--- config.mk ---
export PLATFORM = ihp-sg13g2
export DESIGN_NAME = instr_fetch_unit
export DESIGN_NICKNAME = d
export VERILOG_FILES = /design/src/rtl/instr_fetch_unit.sv
export SDC_FILE = /design/constraint.sdc
export NUM_CORES = 1
export LEC_CHECK = 0
export BUFFER_PORTS_ARGS = -buffer_cell sg13g2_buf_2
export CORE_MARGIN = 20
export CORE_UTILIZATION = 30
export DETAILED_ROUTE_END_ITERATION = 12
export GPL_TIMING_DRIVEN = 0
export HOLD_SLACK_MARGIN = 0.02
export PLACE_DENSITY = 0.59
export SLEW_MARGIN = 20
export SYNTH_ARGS = -nofsm -noshare
export SYNTH_HDL_FRONTEND = slang
export SYNTH_SLANG_ARGS = --single-unit
export TNS_END_PERCENT = 5
--- constraint.sdc ---
create_clock -name i_clk -period 1.3 [get_ports i_clk]
set_input_delay 0.26 -clock i_clk [delete_from_list [all_inputs] [get_ports i_clk]]
set_output_delay 0.26 -clock i_clk [all_outputs]
set_load 0.005 [all_outputs]
--- src/rtl/instr_fetch_unit.sv ---
// Edulent CPU fetch stage: owns PC, MA and IR, fetches opcode and operand
// bytes from program memory, and redirects PC on jumps.
module instr_fetch_unit #(
  parameter int ADDR_W   = 8,
  parameter int DATA_W   = 8,
  parameter int RESET_PC = 0
) (
  input  logic              i_clk,
  input  logic              i_rst,
  input  logic              i_next_instr,
  input  logic              i_operand_req,
  input  logic              i_pc_load,
  input  logic [ADDR_W-1:0] i_pc_val,
  output logic              o_mem_req,
  output logic [ADDR_W-1:0] o_mem_addr,
  input  logic              i_mem_ack,
  input  logic [DATA_W-1:0] i_mem_rdata,
  output logic [DATA_W-1:0] o_opcode,
  output logic              o_opcode_valid,
  output logic [DATA_W-1:0] o_operand,
  output logic              o_operand_valid,
  output logic [ADDR_W-1:0] o_pc,
  output logic              o_busy
);

  typedef enum logic [1:0] {
    FETCH   = 2'd0,
    HOLD    = 2'd1,
    OPERAND = 2'd2
  } state_t;

  localparam logic [ADDR_W-1:0] RESET_PC_V = ADDR_W'(RESET_PC);

  state_t            state_q, state_d;
  logic [ADDR_W-1:0] pc_q, pc_d;
  logic [ADDR_W-1:0] ma_q, ma_d;
  logic [DATA_W-1:0] ir_q, ir_d;
  logic [DATA_W-1:0] operand_q, operand_d;
  logic              req_q, req_d;
  logic              opcode_valid_q, opcode_valid_d;
  logic              operand_valid_q, operand_valid_d;
  logic [ADDR_W-1:0] target_pc;

  // Next-state and datapath decode; all outputs are taken from registers.
  always_comb begin
    state_d         = state_q;
    pc_d            = pc_q;
    ma_d            = ma_q;
    ir_d            = ir_q;
    operand_d       = operand_q;
    req_d           = req_q;
    opcode_valid_d  = opcode_valid_q;
    operand_valid_d = 1'b0;
    // A jump taken together with next_instr/operand_req is applied before use.
    target_pc       = i_pc_load ? i_pc_val : pc_q;

    case (state_q)
      FETCH: begin
        if (!req_q) begin
          // First cycle out of reset: line MA up with PC and raise the request.
          ma_d  = pc_q;
          req_d = 1'b1;
        end else if (i_mem_ack) begin
          ir_d           = i_mem_rdata;
          pc_d           = pc_q + 1'b1;
          req_d          = 1'b0;
          opcode_valid_d = 1'b1;
          state_d        = HOLD;
        end
      end
      HOLD: begin
        if (i_next_instr) begin
          pc_d           = target_pc;
          ma_d           = target_pc;
          req_d          = 1'b1;
          opcode_valid_d = 1'b0;
          state_d        = FETCH;
        end else if (i_operand_req) begin
          pc_d    = target_pc;
          ma_d    = target_pc;
          req_d   = 1'b1;
          state_d = OPERAND;
        end else if (i_pc_load) begin
          pc_d = i_pc_val;
        end
      end
      OPERAND: begin
        if (i_mem_ack) begin
          operand_d       = i_mem_rdata;
          pc_d            = pc_q + 1'b1;
          req_d           = 1'b0;
          operand_valid_d = 1'b1;
          state_d         = HOLD;
        end
      end
      default: begin
        state_d = FETCH;
        req_d   = 1'b0;
      end
    endcase
  end

  // State and output registers; reset abandons any in-flight read.
  always_ff @(posedge i_clk or posedge i_rst) begin
    if (i_rst) begin
      state_q         <= FETCH;
      pc_q            <= RESET_PC_V;
      ma_q            <= '0;
      ir_q            <= '0;
      operand_q       <= '0;
      req_q           <= 1'b0;
      opcode_valid_q  <= 1'b0;
      operand_valid_q <= 1'b0;
    end else begin
      state_q         <= state_d;
      pc_q            <= pc_d;
      ma_q            <= ma_d;
      ir_q            <= ir_d;
      operand_q       <= operand_d;
      req_q           <= req_d;
      opcode_valid_q  <= opcode_valid_d;
      operand_valid_q <= operand_valid_d;
    end
  end

  assign o_mem_req       = req_q;
  assign o_busy          = req_q;
  assign o_mem_addr      = ma_q;
  assign o_opcode        = ir_q;
  assign o_opcode_valid  = opcode_valid_q;
  assign o_operand       = operand_q;
  assign o_operand_valid = operand_valid_q;
  assign o_pc            = pc_q;

endmodule

==> summary.md, run 1 <==
| Metric | Value |
|---|---|
| Yosys Warn Count | 1 |
| Placement row count | 26 |
| Layout Nets | 246 |
| Run status | complete, no violations |
| Fill cells | 644 |
| Post-Layout Cell Count | 225 |
| Fin Clk Skew | 0.00683 ns |
| Synth cell types | 27 |
| Initial antenna violation count | 0 |
| GR Overflow Total | 0 |
| Leading post-synthesis cells by cell area | dfrbpq_1 (59%), mux2_1 (17%), o21ai_1 (3.5%) |
| Multi-input combinational cell area | 1170 um2 |
| Commonest cells in the synthesized netlist | dfrbpq_1 (37), mux2_1 (29), o21ai_1 (12), inv_1 (8), nand2_1 (8) |
| Worst setup EP type | register |
| Crit path launch type | register |
| Sequential share of the synthesized area | 0.588 |
| Setup violations, final | 0 |
| Worst path slowest cell | dfrbpq_1 |
| Final Max Tran Viols | 0 |
| R2R cell count | 6 |
| Main synth FF type | dfrbpq_1 |
| CTS Root Cell | buf_4 |
| Period utilization | 0.901 |
| Detailed Route Iter0 Violations | 80 |
| Clock Tree Buf Depth | 2 |
| Cells after synthesis | 146 |
| Most frequent cell after synthesis | dfrbpq_1 |
| WP data required | 1.39 ns |
| Worst-skew pair later-pin latency | 0.22 ns |
| Min Tclk post-route | 1.17 ns |
| Cell Chain, Critical Path | buf_4 -> buf_1 -> nor2_2 -> nor4_2 -> nand4_1 -> a221oi_1 |
| Area delta synth->final | 24.3% |
| CP Capture Point | o_pc[7] |
| Post-Syn Area | 3080 um2 |
| Share of cells above drive strength 1 | 0.333 |
| Unrepaired setup endpoints after global routing | true |
| Pins over their fanout limit | 0 |
| CTS Buf Count | 9 |
| Maximum clock frequency | 854 MHz |
| Total power divided by cell area | 1140 nW/um2 |
| Die height | 141 um |
| Port bufs | 57 |
| Residual DRC count | 0 |
| HP Class | in -> reg |
| GRT Resource Usage Total | 0.0472 |
| Post-Syn Area per Cell | 21.1 um2 |
| Synthesized Nets | 168 |
| R2R Path End | o_pc[7] |
| Synth Register Bits | 37 |
| Yosys top cell area share | 0.588 |
| DR vias/cell | 5.67 |
| DRT antenna net count | 0 |
| Area leader, netlist | dfrbpq_1 |
| Relative slew slack | 0.897 |
| Fin Hold WS | 0.202 ns |
| Grt Metal3 use | 0.0712 |
| CP max stage delay | 0.18 ns |
| Final hold vios | 0 |
| Dpl cell area | 3670 um2 |
| CP arrival | 1.26 ns |
| Clk sink count | 37 |
| Metal4 Usage GRT | 0 |
| Flop-to-flop setup slack | 0.13 ns |
| First-pass GRT wire length | 9.84 mm |
| Worst path depth | 6 |
| Crit Path Max Fanout | 8 |
| Busiest metal layer after global routing | Metal2 |
| CP Class | reg -> reg |
| IO Pins | 58 |
| DP Cell Count | 213 |
| CTS tree | built |
| Tapcells | 0 |
| Initial Util | 0.311 |
| Die Span X | 141 um |
| Cell area after layout | 3830 um2 |
| DIE AREA | 20000 um2 |
| Seq. cell area | 1810 um2 |
| Max Cap Viol | 0 |
| Final GP Congestion | 0.455 |
| Clock transition at the registers of the reported paths | 0.04 ns |
| LEAKAGE | 396 nW |
| CP top delay family | simple AND/OR/NAND/NOR gates |
| Grt Metal2 use | 0.124 |
| Wire per inst | 28.9 um |
| Pin slew with the least headroom to its limit | 0.258 ns |
| Final WL | 6.51 mm |
| Maximum vdd drop | 5.88 mV |
| Core area | 9910 um2 |
| Largest net degree at the start of global routing | 9 |
| Antenna diodes | 0 |
| CP Buf/Inv Count | 2 |
| DR pass1 iterations | 5 |
| Vias after detailed routing | 1276 |
| Vias in the first global route | 1424 |
| DP HPWL | 5.11 mm |
| Worst Setup SP | state_q[1] |
| H-tree Lvls | 3 |
| R2r startpoint | state_q[1] |
## per-layer routing
metal | vias up | routed length, um | share of wire
Metal2 | 560 | 3680 | 0.57
Metal5 | - | 0 | 0
Metal3 | 10 | 2770 | 0.43
Metal1 | 706 | - | -
Metal4 | 0 | 55 | 0.0084
## cell usage in the layout (no fill, tap or decap)
master | synthesis | layout
buf_2 | 1 | 59
dfrbpq_1 | 37 | 37
mux2_1 | 29 | 29
buf_1 | 4 | 13
o21ai_1 | 12 | 12
buf_4 | 2 | 11
inv_1 | 8 | 11
nand2_1 | 8 | 8
nor2_1 | 6 | 6
nor3_1 | 6 | 6
nand2b_1 | 5 | 5
a221oi_1 | 3 | 3
and2_1 | 3 | 3
a21oi_1 | 3 | 3
nor2b_1 | 2 | 2
nand3b_1 | 2 | 2
a22oi_1 | 2 | 2
nand3_1 | 2 | 2
nand4_1 | 2 | 2
nor4_2 | 1 | 2
nor2b_2 | 1 | 1
nand2b_2 | 1 | 1
nor2_2 | 1 | 1
or3_1 | 1 | 1
and3_1 | 1 | 1
or4_1 | 1 | 1
nor4_1 | 2 | 1
## through the flow
| stage | power (W) | setup TNS, ns | setup WS (ns) | utilization |
|---|---|---|---|---|
| after floorplan | 0.00325 | 0 | 0.189 | - |
| after global placement | 0.00386 | -6.23 | -0.172 | 0.364 |
| after detailed placement | 0.00390 | 0 | 0.0741 | 0.371 |
| after CTS | 0.00443 | 0 | 0.0610 | 0.386 |
| after global routing | 0.00464 | -0.00295 | -0.00295 | 0.387 |
| final | 0.00437 | 0 | 0.129 | 0.387 |
## worst register-to-register path, delay by kind of cell, from the launching register on
kind | cells | stage delay, ns
AOI/OAI and AO/OA | 1 | 0.14
buffers and inverters | 2 | 0.24
DFF | 1 | 0.18
and+or+nand+nor | 3 | 0.47
## worst min path at each step
stage	startpoint	depth (start not counted)	slack (ns)	end
final	i_next_instr	2	0.20	o_opcode_valid
after global placement	o_opcode_valid	2	0.28	o_opcode_valid
after detailed placement	o_opcode_valid	2	0.28	o_opcode_valid
after CTS	i_next_instr	2	0.19	o_opcode_valid
after floorplan	o_opcode_valid	2	0.27	o_opcode_valid
after global routing	i_next_instr	2	0.18	o_opcode_valid
## layout make-up
cell class	count	area share
sequential	37	0.473
clock buffer	9	0.0341
inverter	8	0.0114
timing repair buffer	67	0.154
buffer	7	0.0175
multi-input combinational	94	0.306
clock inverter	3	0.00426
## cell families after synthesis
kind of cell	count (synthesis)	synth area share
buf+inv	15	0.0359
flops	37	0.588
simple gates	45	0.141
mux	29	0.171
compound gates	20	0.0653
## repair_timing
action | in CTS | in global routing
gates resized for setup | 0 | 2
setup endpoints to repair | 0 | 6
hold endpoints to repair | 0 | 0
setup buffers | 0 | 0
hold buffers | 0 | 0
## state kept, by name, indices dropped and copies added (netlist names)
name,count
o_operand_valid,1
o_opcode_valid,1
o_busy,1
o_pc,8
o_opcode,8
o_mem_addr,8
o_operand,8
state_q,2
## where the power goes
group	internal [W]	switching (W)	total, W
Sequential	0.00226	0.000231	0.00249
Combinational	0.000798	0.000556	0.00135
Clock	0.000260	0.000265	0.000526
Total	0.00332	0.00105	0.00437
Note: power is estimated with default switching activity, not from simulation.
==> inputs of run 2 (changes only) <==
--- a/config.mk
+++ b/config.mk
@@ -5,13 +5,14 @@
 export SDC_FILE = /design/constraint.sdc
 export NUM_CORES = 1
 export LEC_CHECK = 0
+export ABC_AREA = 1
 export BUFFER_PORTS_ARGS = -buffer_cell sg13g2_buf_2
 export CORE_MARGIN = 20
 export CORE_UTILIZATION = 30
 export DETAILED_ROUTE_END_ITERATION = 12
 export GPL_TIMING_DRIVEN = 0
 export HOLD_SLACK_MARGIN = 0.02
-export PLACE_DENSITY = 0.59
+export PLACE_DENSITY = 0.58
 export SLEW_MARGIN = 20
 export SYNTH_ARGS = -nofsm -noshare
 export SYNTH_HDL_FRONTEND = slang
==> run 2 against run 1 <==
Effect of this change: sequential power about the same; hold slack lost 0.016 ns; highest routed layer unchanged; register-to-register slack lost 0.06 ns; area after synthesis rose by 5.6%; first-iteration DRC count grew 59%; routed wire length is 14% higher; maximum frequency down 5.0%; clock power increased by 1%; core utilization up 0.92 points; cell area increased by 5.3%; largest power group unchanged; non-clock buffer count grew 2; combinational power grew 21%.
==> summary.md, run 2 <==
| Metric | Value |
|---|---|
| Crit path launch type | register (unchanged) |
| CP Buf/Inv Count | 5 (was 2) |
| Most frequent cells in the layout | buf_2 (61), nand2_1 (40), o21ai_1 (37), dfrbpq_1 (37), inv_1 (29) (was buf_2 (59), dfrbpq_1 (37), mux2_1 (29)) |
| Dpl cell area | 3880 um2 (was 3670 um2) |
| Yosys top cell area share | 0.556 (was 0.588) |
| Final hold vios | 0 (unchanged) |
| DP Cell Count | 273 (was 213) |
| Clock group share of total power | 0.115 (was 0.120) |
| Post-Syn Area | 3260 um2 (was 3080 um2) |
| Synth Register Bits | 37 (unchanged) |
| First-pass GRT wire length | 11.4 mm (was 9.84 mm) |
| Final Max Tran Viols | 0 (unchanged) |
| Fin Clk Skew | 0.00416 ns (was 0.00683 ns) |
| HP Class | in -> reg (unchanged) |
| Detailed Route Iter0 Violations | 127 (was 80) |
| Antenna diodes | 0 (unchanged) |
| Cell Chain, Critical Path | inv_4 -> nor2_2 -> buf_8 -> inv_8 -> buf_1 -> a21oi_2 -> buf_4 -> mux2_1 (was buf_4 -> buf_1 -> nor2_2 -> nor4_2 -> nand4_1 -> a221oi_1) |
| DR vias/cell | 5.56 (was 5.67) |
| Sequential share of the synthesized area | 0.556 (was 0.588) |
| Top Layer Used | Metal4 (unchanged) |
| Worst setup EP type | register (unchanged) |
| Maximum clock frequency | 811 MHz (was 854 MHz) |
| Metal3 WL post-DR | 3.20 mm (was 2.77 mm) |
| CP arrival | 1.34 ns (was 1.26 ns) |
| Clk sink count | 37 (unchanged) |
| CP top delay family | buffers and inverters (was simple AND/OR/NAND/NOR gates) |
| Commonest cells in the synthesized netlist | nand2_1 (40), dfrbpq_1 (37), o21ai_1 (37), inv_1 (26), a21oi_1 (16) (was dfrbpq_1 (37), mux2_1 (29), o21ai_1 (12), inv_1 (8), nand2_1 (8)) |
| Tapcells | 0 (unchanged) |
| Comb pwr share | 0.351 (was 0.310) |
| Pin slew with the least headroom to its limit | 0.277 ns (was 0.258 ns) |
| Leading post-synthesis cells by cell area | dfrbpq_1 (56%), o21ai_1 (10%), nand2_1 (8.9%) (was dfrbpq_1 (59%), mux2_1 (17%), o21ai_1 (3.5%)) |
| Worst-skew pair later-pin latency | 0.23 ns (was 0.22 ns) |
| Residual DRC count | 0 (unchanged) |
| Total power divided by cell area | 1150 nW/um2 (was 1140 nW/um2) |
| Share of cells above drive strength 1 | 0.288 (was 0.333) |
| CTS hold repair buffers | 0 (unchanged) |
| CP max stage delay | 0.23 ns (was 0.18 ns) |
| Metal2 WL | 4.13 mm (was 3.68 mm) |
| Run status | complete, no violations (unchanged) |
| IO Pins | 58 (unchanged) |
| Cell area after layout | 4040 um2 (was 3830 um2) |
| Internal | 0.00332 W (about the same) |
| CTS Root Cell | buf_4 (unchanged) |
| Final WL | 7.39 mm (was 6.51 mm) |
| DP HPWL | 5.77 mm (was 5.11 mm) |
| Port bufs | 57 (unchanged) |
| Placement row count | 26 (unchanged) |
| Net Sw Power | 0.00131 W (was 0.00105 W) |
| DIE AREA | 20800 um2 (was 20000 um2) |
| Die height | 144 um (was 141 um) |
| Tot Pwr | 0.00464 W (was 0.00437 W) |
| DR pass1 iterations | 4 (was 5) |
| Vias after detailed routing | 1585 (was 1276) |
| Hold Crit Start | i_next_instr (unchanged) |
| DRT antenna net count | 0 (unchanged) |
| LEAKAGE | 404 nW (was 396 nW) |
| R2r startpoint | state_q[0] (was state_q[1]) |
| CTS tree | built (unchanged) |
| Yosys Warn Count | 1 (unchanged) |
| Setup bufs post-CTS | 0 (unchanged) |
| WP data required | 1.41 ns (was 1.39 ns) |
| Core area | 10200 um2 (was 9910 um2) |
| Worst Setup SP | state_q[0] (was state_q[1]) |
| Largest net degree at the start of global routing | 9 (unchanged) |
| Max Cap Viol | 0 (unchanged) |
| Period utilization | 0.948 (was 0.901) |
| Synthesized Nets | 224 (was 168) |
| H-tree Lvls | 3 (unchanged) |
| Area leader, netlist | dfrbpq_1 (unchanged) |
| Initial Util | 0.320 (was 0.311) |
| Worst path slowest cell | dfrbpq_1 (unchanged) |
| Clock Tree Buf Depth | 2 (unchanged) |
| Relative slew slack | 0.890 (was 0.897) |
| Crit Path Max Fanout | 8 (unchanged) |
| Unrepaired setup endpoints after global routing | false (was true) |
| Vias in the first global route | 1686 (was 1424) |
| Fill cells | 658 (was 644) |
| GR Overflow Total | 0 (unchanged) |
| Synth cell types | 26 (was 27) |
| Pins over their fanout limit | 0 (unchanged) |
| Die Span X | 144 um (was 141 um) |
| Post-Layout Cell Count | 285 (was 225) |
| Cells after synthesis | 202 (was 146) |
| Most frequent cell after synthesis | nand2_1 (was dfrbpq_1) |
| Final GP Congestion | 0.497 (was 0.455) |
| Routed Metal4 length | 63 um (was 55 um) |
| Main synth FF type | dfrbpq_1 (unchanged) |
| Power share of the sequential group | 0.534 (was 0.570) |
| Setup TNS | 0 ns (unchanged) |
| Initial antenna violation count | 0 (unchanged) |
| Area delta synth->final | 23.9% (was 24.3%) |
| Post-Syn Area per Cell | 16.1 um2 (was 21.1 um2) |
| CP Class | reg -> reg (unchanged) |
| Maximum vdd drop | 10.1 mV (was 5.88 mV) |
| Min Tclk post-route | 1.23 ns (was 1.17 ns) |
| Switching Share | 0.283 (was 0.241) |
| Most common cell after layout, fill and taps aside | buf_2 (unchanged) |
| GRT Resource Usage Total | 0.0501 (was 0.0472) |
| CTS Buf Count | 9 (unchanged) |
| Setup violations, final | 0 (unchanged) |
| Layout Nets | 306 (was 246) |
| Wire per inst | 25.9 um (was 28.9 um) |
| Clock transition at the registers of the reported paths | 0.04 ns (about the same) |
[run 2: changes by cell type in the layout (fill, tap and decap cells not counted), sizes merged, moves of 3 or more]
cell,change
nor4,-3
nand2,+34
a21oi,+14
a221oi,-3
inv,+21
a21o,+4
mux2,-22
o21ai,+25
nand2b,-5
[run 2: layout make-up]
class                   count  area [um2]  area share
clock inverters             3        16.3     0.00404
inverters                  29         178      0.0440
repair buffers             71         631       0.156
plain buffers               5        54.4      0.0135
clock buffers               9         131      0.0324
flip-flops and latches     37        1810       0.449
multi-input cells         131        1210       0.301
[run 2: logic make-up after synthesis]
group,Yosys count,synth area share
and+or+nand+nor,64,0.159
buffers and inverters,34,0.0713
AOI/OAI and AO/OA,60,0.174
DFF,37,0.556
muxes,7,0.0390
[run 2: what timing repair did]
| item | in CTS | in global routing |
|---|---|---|
| hold endpoints to repair | 0 | 0 |
| pin swaps | 0 | 1 |
| resized for setup | 3 | 2 |
| endpoints found under the setup margin | 9 | 8 |
[run 2: per-layer routing]
metal   GRT usage  vias to the layer above
Metal5          0                        -
Metal3     0.0763                        8
Metal4          0                        0
Metal1          -                      861
Metal2      0.131                      716
[run 2: power groups by stage]
stage / Combinational, W / Sequential [W] / Clock, W
global route: 0.00183 / 0.00253 / 0.000592
global placement: 0.00156 / 0.00250 / 0
CTS: 0.00165 / 0.00249 / 0.000545
finish: 0.00163 / 0.00248 / 0.000531
detailed placement: 0.00163 / 0.00250 / 0
floorplan: 0.000908 / 0.00249 / 0
[run 2: path summary, 6_finish.rpt]
check                                       to  slack (ns)  cells after the start
max in group asynchronous              o_pc[0]        0.47                      4
worst min-delay path            o_opcode_valid        0.19                      2
worst max register to register   o_mem_addr[4]        0.07                      8
min in group asynchronous         o_operand[7]        0.39                      3
worst min register to register    o_operand[5]        0.29                      2
worst max-delay path             o_mem_addr[4]        0.07                      8
[run 2: metrics by stage]
stage | util | worst slack (ns) | hold slack [ns]
2_1_floorplan | - | 0.189 | 0.276
3_3_place_gp | 0.371 | -0.182 | 0.277
3_5_place_dp | 0.381 | -0.0755 | 0.282
4_1_cts | 0.395 | 0.00687 | 0.181
5_1_grt | 0.396 | 0.00756 | 0.168
6_report | 0.396 | 0.0675 | 0.186
==> inputs of run 3 (changes only) <==
--- a/config.mk
+++ b/config.mk
@@ -13,6 +13,7 @@
 export GPL_TIMING_DRIVEN = 0
 export HOLD_SLACK_MARGIN = 0.02
 export PLACE_DENSITY = 0.58
+export RECOVER_POWER = 50
 export SLEW_MARGIN = 20
 export SYNTH_ARGS = -nofsm -noshare
 export SYNTH_HDL_FRONTEND = slang
==> run 3 against run 2 <==
Effect of this change: routed wire length down 0.12%; setup slack better by 0.0079 ns; clock skew about the same; sequential share of layout area up 0.51 points; critical path depth unchanged; hold slack better by 0.0040 ns; die area unchanged; cell area down 1.1%; sequential cell count unchanged; critical endpoint unchanged; highest routed layer unchanged.
==> summary.md, run 3 (same netlist as run 2, synthesis figures left out) <==
| Metric | Value |
|---|---|
| Hold Path Stages | 2 (unchanged) |
| LEAKAGE | 404 nW (about the same) |
| Min Tclk post-route | 1.22 ns (was 1.23 ns) |
| Clock transition at the registers of the reported paths | 0.04 ns (about the same) |
| CP Class | reg -> reg (unchanged) |
| Vias in the first global route | 1686 (unchanged) |
| Die height | 144 um (unchanged) |
| Residual DRC count | 0 (unchanged) |
| Placement row count | 26 (unchanged) |
| Core area | 10200 um2 (unchanged) |
| Final cell utilization of the core | 0.392 (was 0.396) |
| Final hold vios | 0 (unchanged) |
| Relative slew slack | 0.893 (was 0.890) |
| Setup TNS | 0 ns (unchanged) |
| Layout Nets | 306 (unchanged) |
| GRT Resource Usage Total | 0.0501 (unchanged) |
| Clock Tree Buf Depth | 2 (unchanged) |
| H-tree Lvls | 3 (unchanged) |
| Most frequent cells in the layout | nand2_1 (40), buf_1 (38), o21ai_1 (37), dfrbpq_1 (37), buf_2 (36) (was buf_2 (61), nand2_1 (40), o21ai_1 (37), dfrbpq_1 (37), inv_1 (29)) |
| Worst slack at placement | -0.0755 ns (unchanged) |
| DRT antenna net count | 0 (unchanged) |
| Vias after detailed routing | 1591 (was 1585) |
| Maximum clock frequency | 817 MHz (was 811 MHz) |
| Dpl cell area | 3880 um2 (unchanged) |
| Port bufs | 57 (unchanged) |
| GR Overflow Total | 0 (unchanged) |
| Wire per inst | 25.9 um (about the same) |
| DR pass1 iterations | 4 (unchanged) |
| R2R cell count | 8 (unchanged) |
| CTS Root Cell | buf_4 (unchanged) |
| Area delta synth->final | 22.5% (was 23.9%) |
| Crit path launch type | register (unchanged) |
| Fill cells | 666 (was 658) |
| Detailed Route Iter0 Violations | 137 (was 127) |
| Max Cap Viol | 0 (unchanged) |
| Fin Clk Skew | 0.00461 ns (was 0.00416 ns) |
| Final GP Congestion | 0.497 (unchanged) |
| Worst-skew pair later-pin latency | 0.23 ns (about the same) |
| Initial antenna violation count | 0 (unchanged) |
| First-pass GRT wire length | 11.4 mm (unchanged) |
| Worst setup EP type | register (unchanged) |
| Most common cell after layout, fill and taps aside | nand2_1 (was buf_2) |
| CTS hold repair buffers | 0 (unchanged) |
| Total power divided by cell area | 1140 nW/um2 (was 1150 nW/um2) |
| WP data required | 1.41 ns (about the same) |
| Pin slew with the least headroom to its limit | 0.269 ns (was 0.277 ns) |
| Crit Path Max Fanout | 8 (unchanged) |
| DP HPWL | 5.77 mm (unchanged) |
| Period utilization | 0.942 (was 0.948) |
| Initial Util | 0.320 (unchanged) |
| Pins over their fanout limit | 0 (unchanged) |
| Tot Pwr | 0.00456 W (was 0.00464 W) |
| Run status | complete, no violations (unchanged) |
| Final Max Tran Viols | 0 (unchanged) |
| Final WL | 7.38 mm (was 7.39 mm) |
| Clk sink count | 37 (unchanged) |
| Post-layout worst setup margin | 0.0753 ns (was 0.0675 ns) |
| Die Span X | 144 um (unchanged) |
| Largest net degree at the start of global routing | 9 (unchanged) |
| Antenna diodes | 0 (unchanged) |
| DIE AREA | 20800 um2 (unchanged) |
| IO Pins | 58 (unchanged) |
| Setup violations, final | 0 (unchanged) |
| Share of cells above drive strength 1 | 0.200 (was 0.288) |
| Cell area after layout | 3990 um2 (was 4040 um2) |
| CTS Buf Count | 9 (unchanged) |
| DR vias/cell | 5.58 (was 5.56) |
| HP Class | in -> reg (unchanged) |
| Unrepaired setup endpoints after global routing | false (unchanged) |
| Tapcells | 0 (unchanged) |
| Maximum vdd drop | 10.2 mV (was 10.1 mV) |
| CTS tree | built (unchanged) |
| CP arrival | 1.34 ns (about the same) |
==> run 3: changes by cell type in the layout (fill, tap and decap cells not counted) <==
cell and delta:
buf_1 +25, buf_2 -25
==> run 3: cell type report <==
cell class	instances	area, um2	share of cell area
inverters	29	178	0.0445
clock buffers	9	131	0.0327
multi-input cells	131	1210	0.304
plain buffers	5	54.4	0.0136
flip-flops and latches	37	1810	0.454
repair buffers	71	586	0.147
clock inverters	3	16.3	0.00409
==> run 3: critical path: stages (launching register included) <==
cell and delay, ns:
dfrbpq_1 0.23, inv_4 0.04, nor2_2 0.08, buf_8 0.10, inv_8 0.02, buf_1 0.15, a21oi_2 0.14, buf_4 0.17
mux2_1 0.17
==> run 3: timing repair <==
action / CTS / global route
setup buffers: 0 / 0
gates resized for setup: 3 / 2
pin swaps: 0 / 1
endpoints found under the setup margin: 9 / 8
==> run 3: worst paths after layout <==
kind	startpoint	to	slack, ns
setup / recovery	state_q[0]	o_mem_addr[4]	0.08
hold / removal	i_next_instr	o_opcode_valid	0.19
setup reg to reg	state_q[0]	o_mem_addr[4]	0.08
hold reg to reg	o_operand[5]	o_operand[5]	0.29
max in group asynchronous	i_rst	o_pc[0]	0.47
min in group asynchronous	i_rst	o_operand[7]	0.39
==> run 3: report_power, final <==
part	total [W]	internal (W)	switching, W
Clock	0.000530	0.000261	0.000269
Combinational	0.00155	0.000709	0.000843
Sequential	0.00247	0.00228	0.000189
==> run 3: per-stage QoR <==
step,hold slack (ns),std cells
after global placement,0.277,259
after detailed placement,0.282,273
final,0.190,285
after floorplan,0.276,202
after CTS,0.181,285
after global routing,0.168,285
==> run 3: layer usage <==
layer | part of all wire | GRT usage | vias to the layer above | routed length [um]
Metal2 | 0.55 | 0.131 | 718 | 4060
Metal3 | 0.44 | 0.0763 | 11 | 3230
Metal1 | - | - | 862 | -
Metal5 | 0 | 0 | - | 0
Metal4 | 0.013 | 0 | 0 | 94
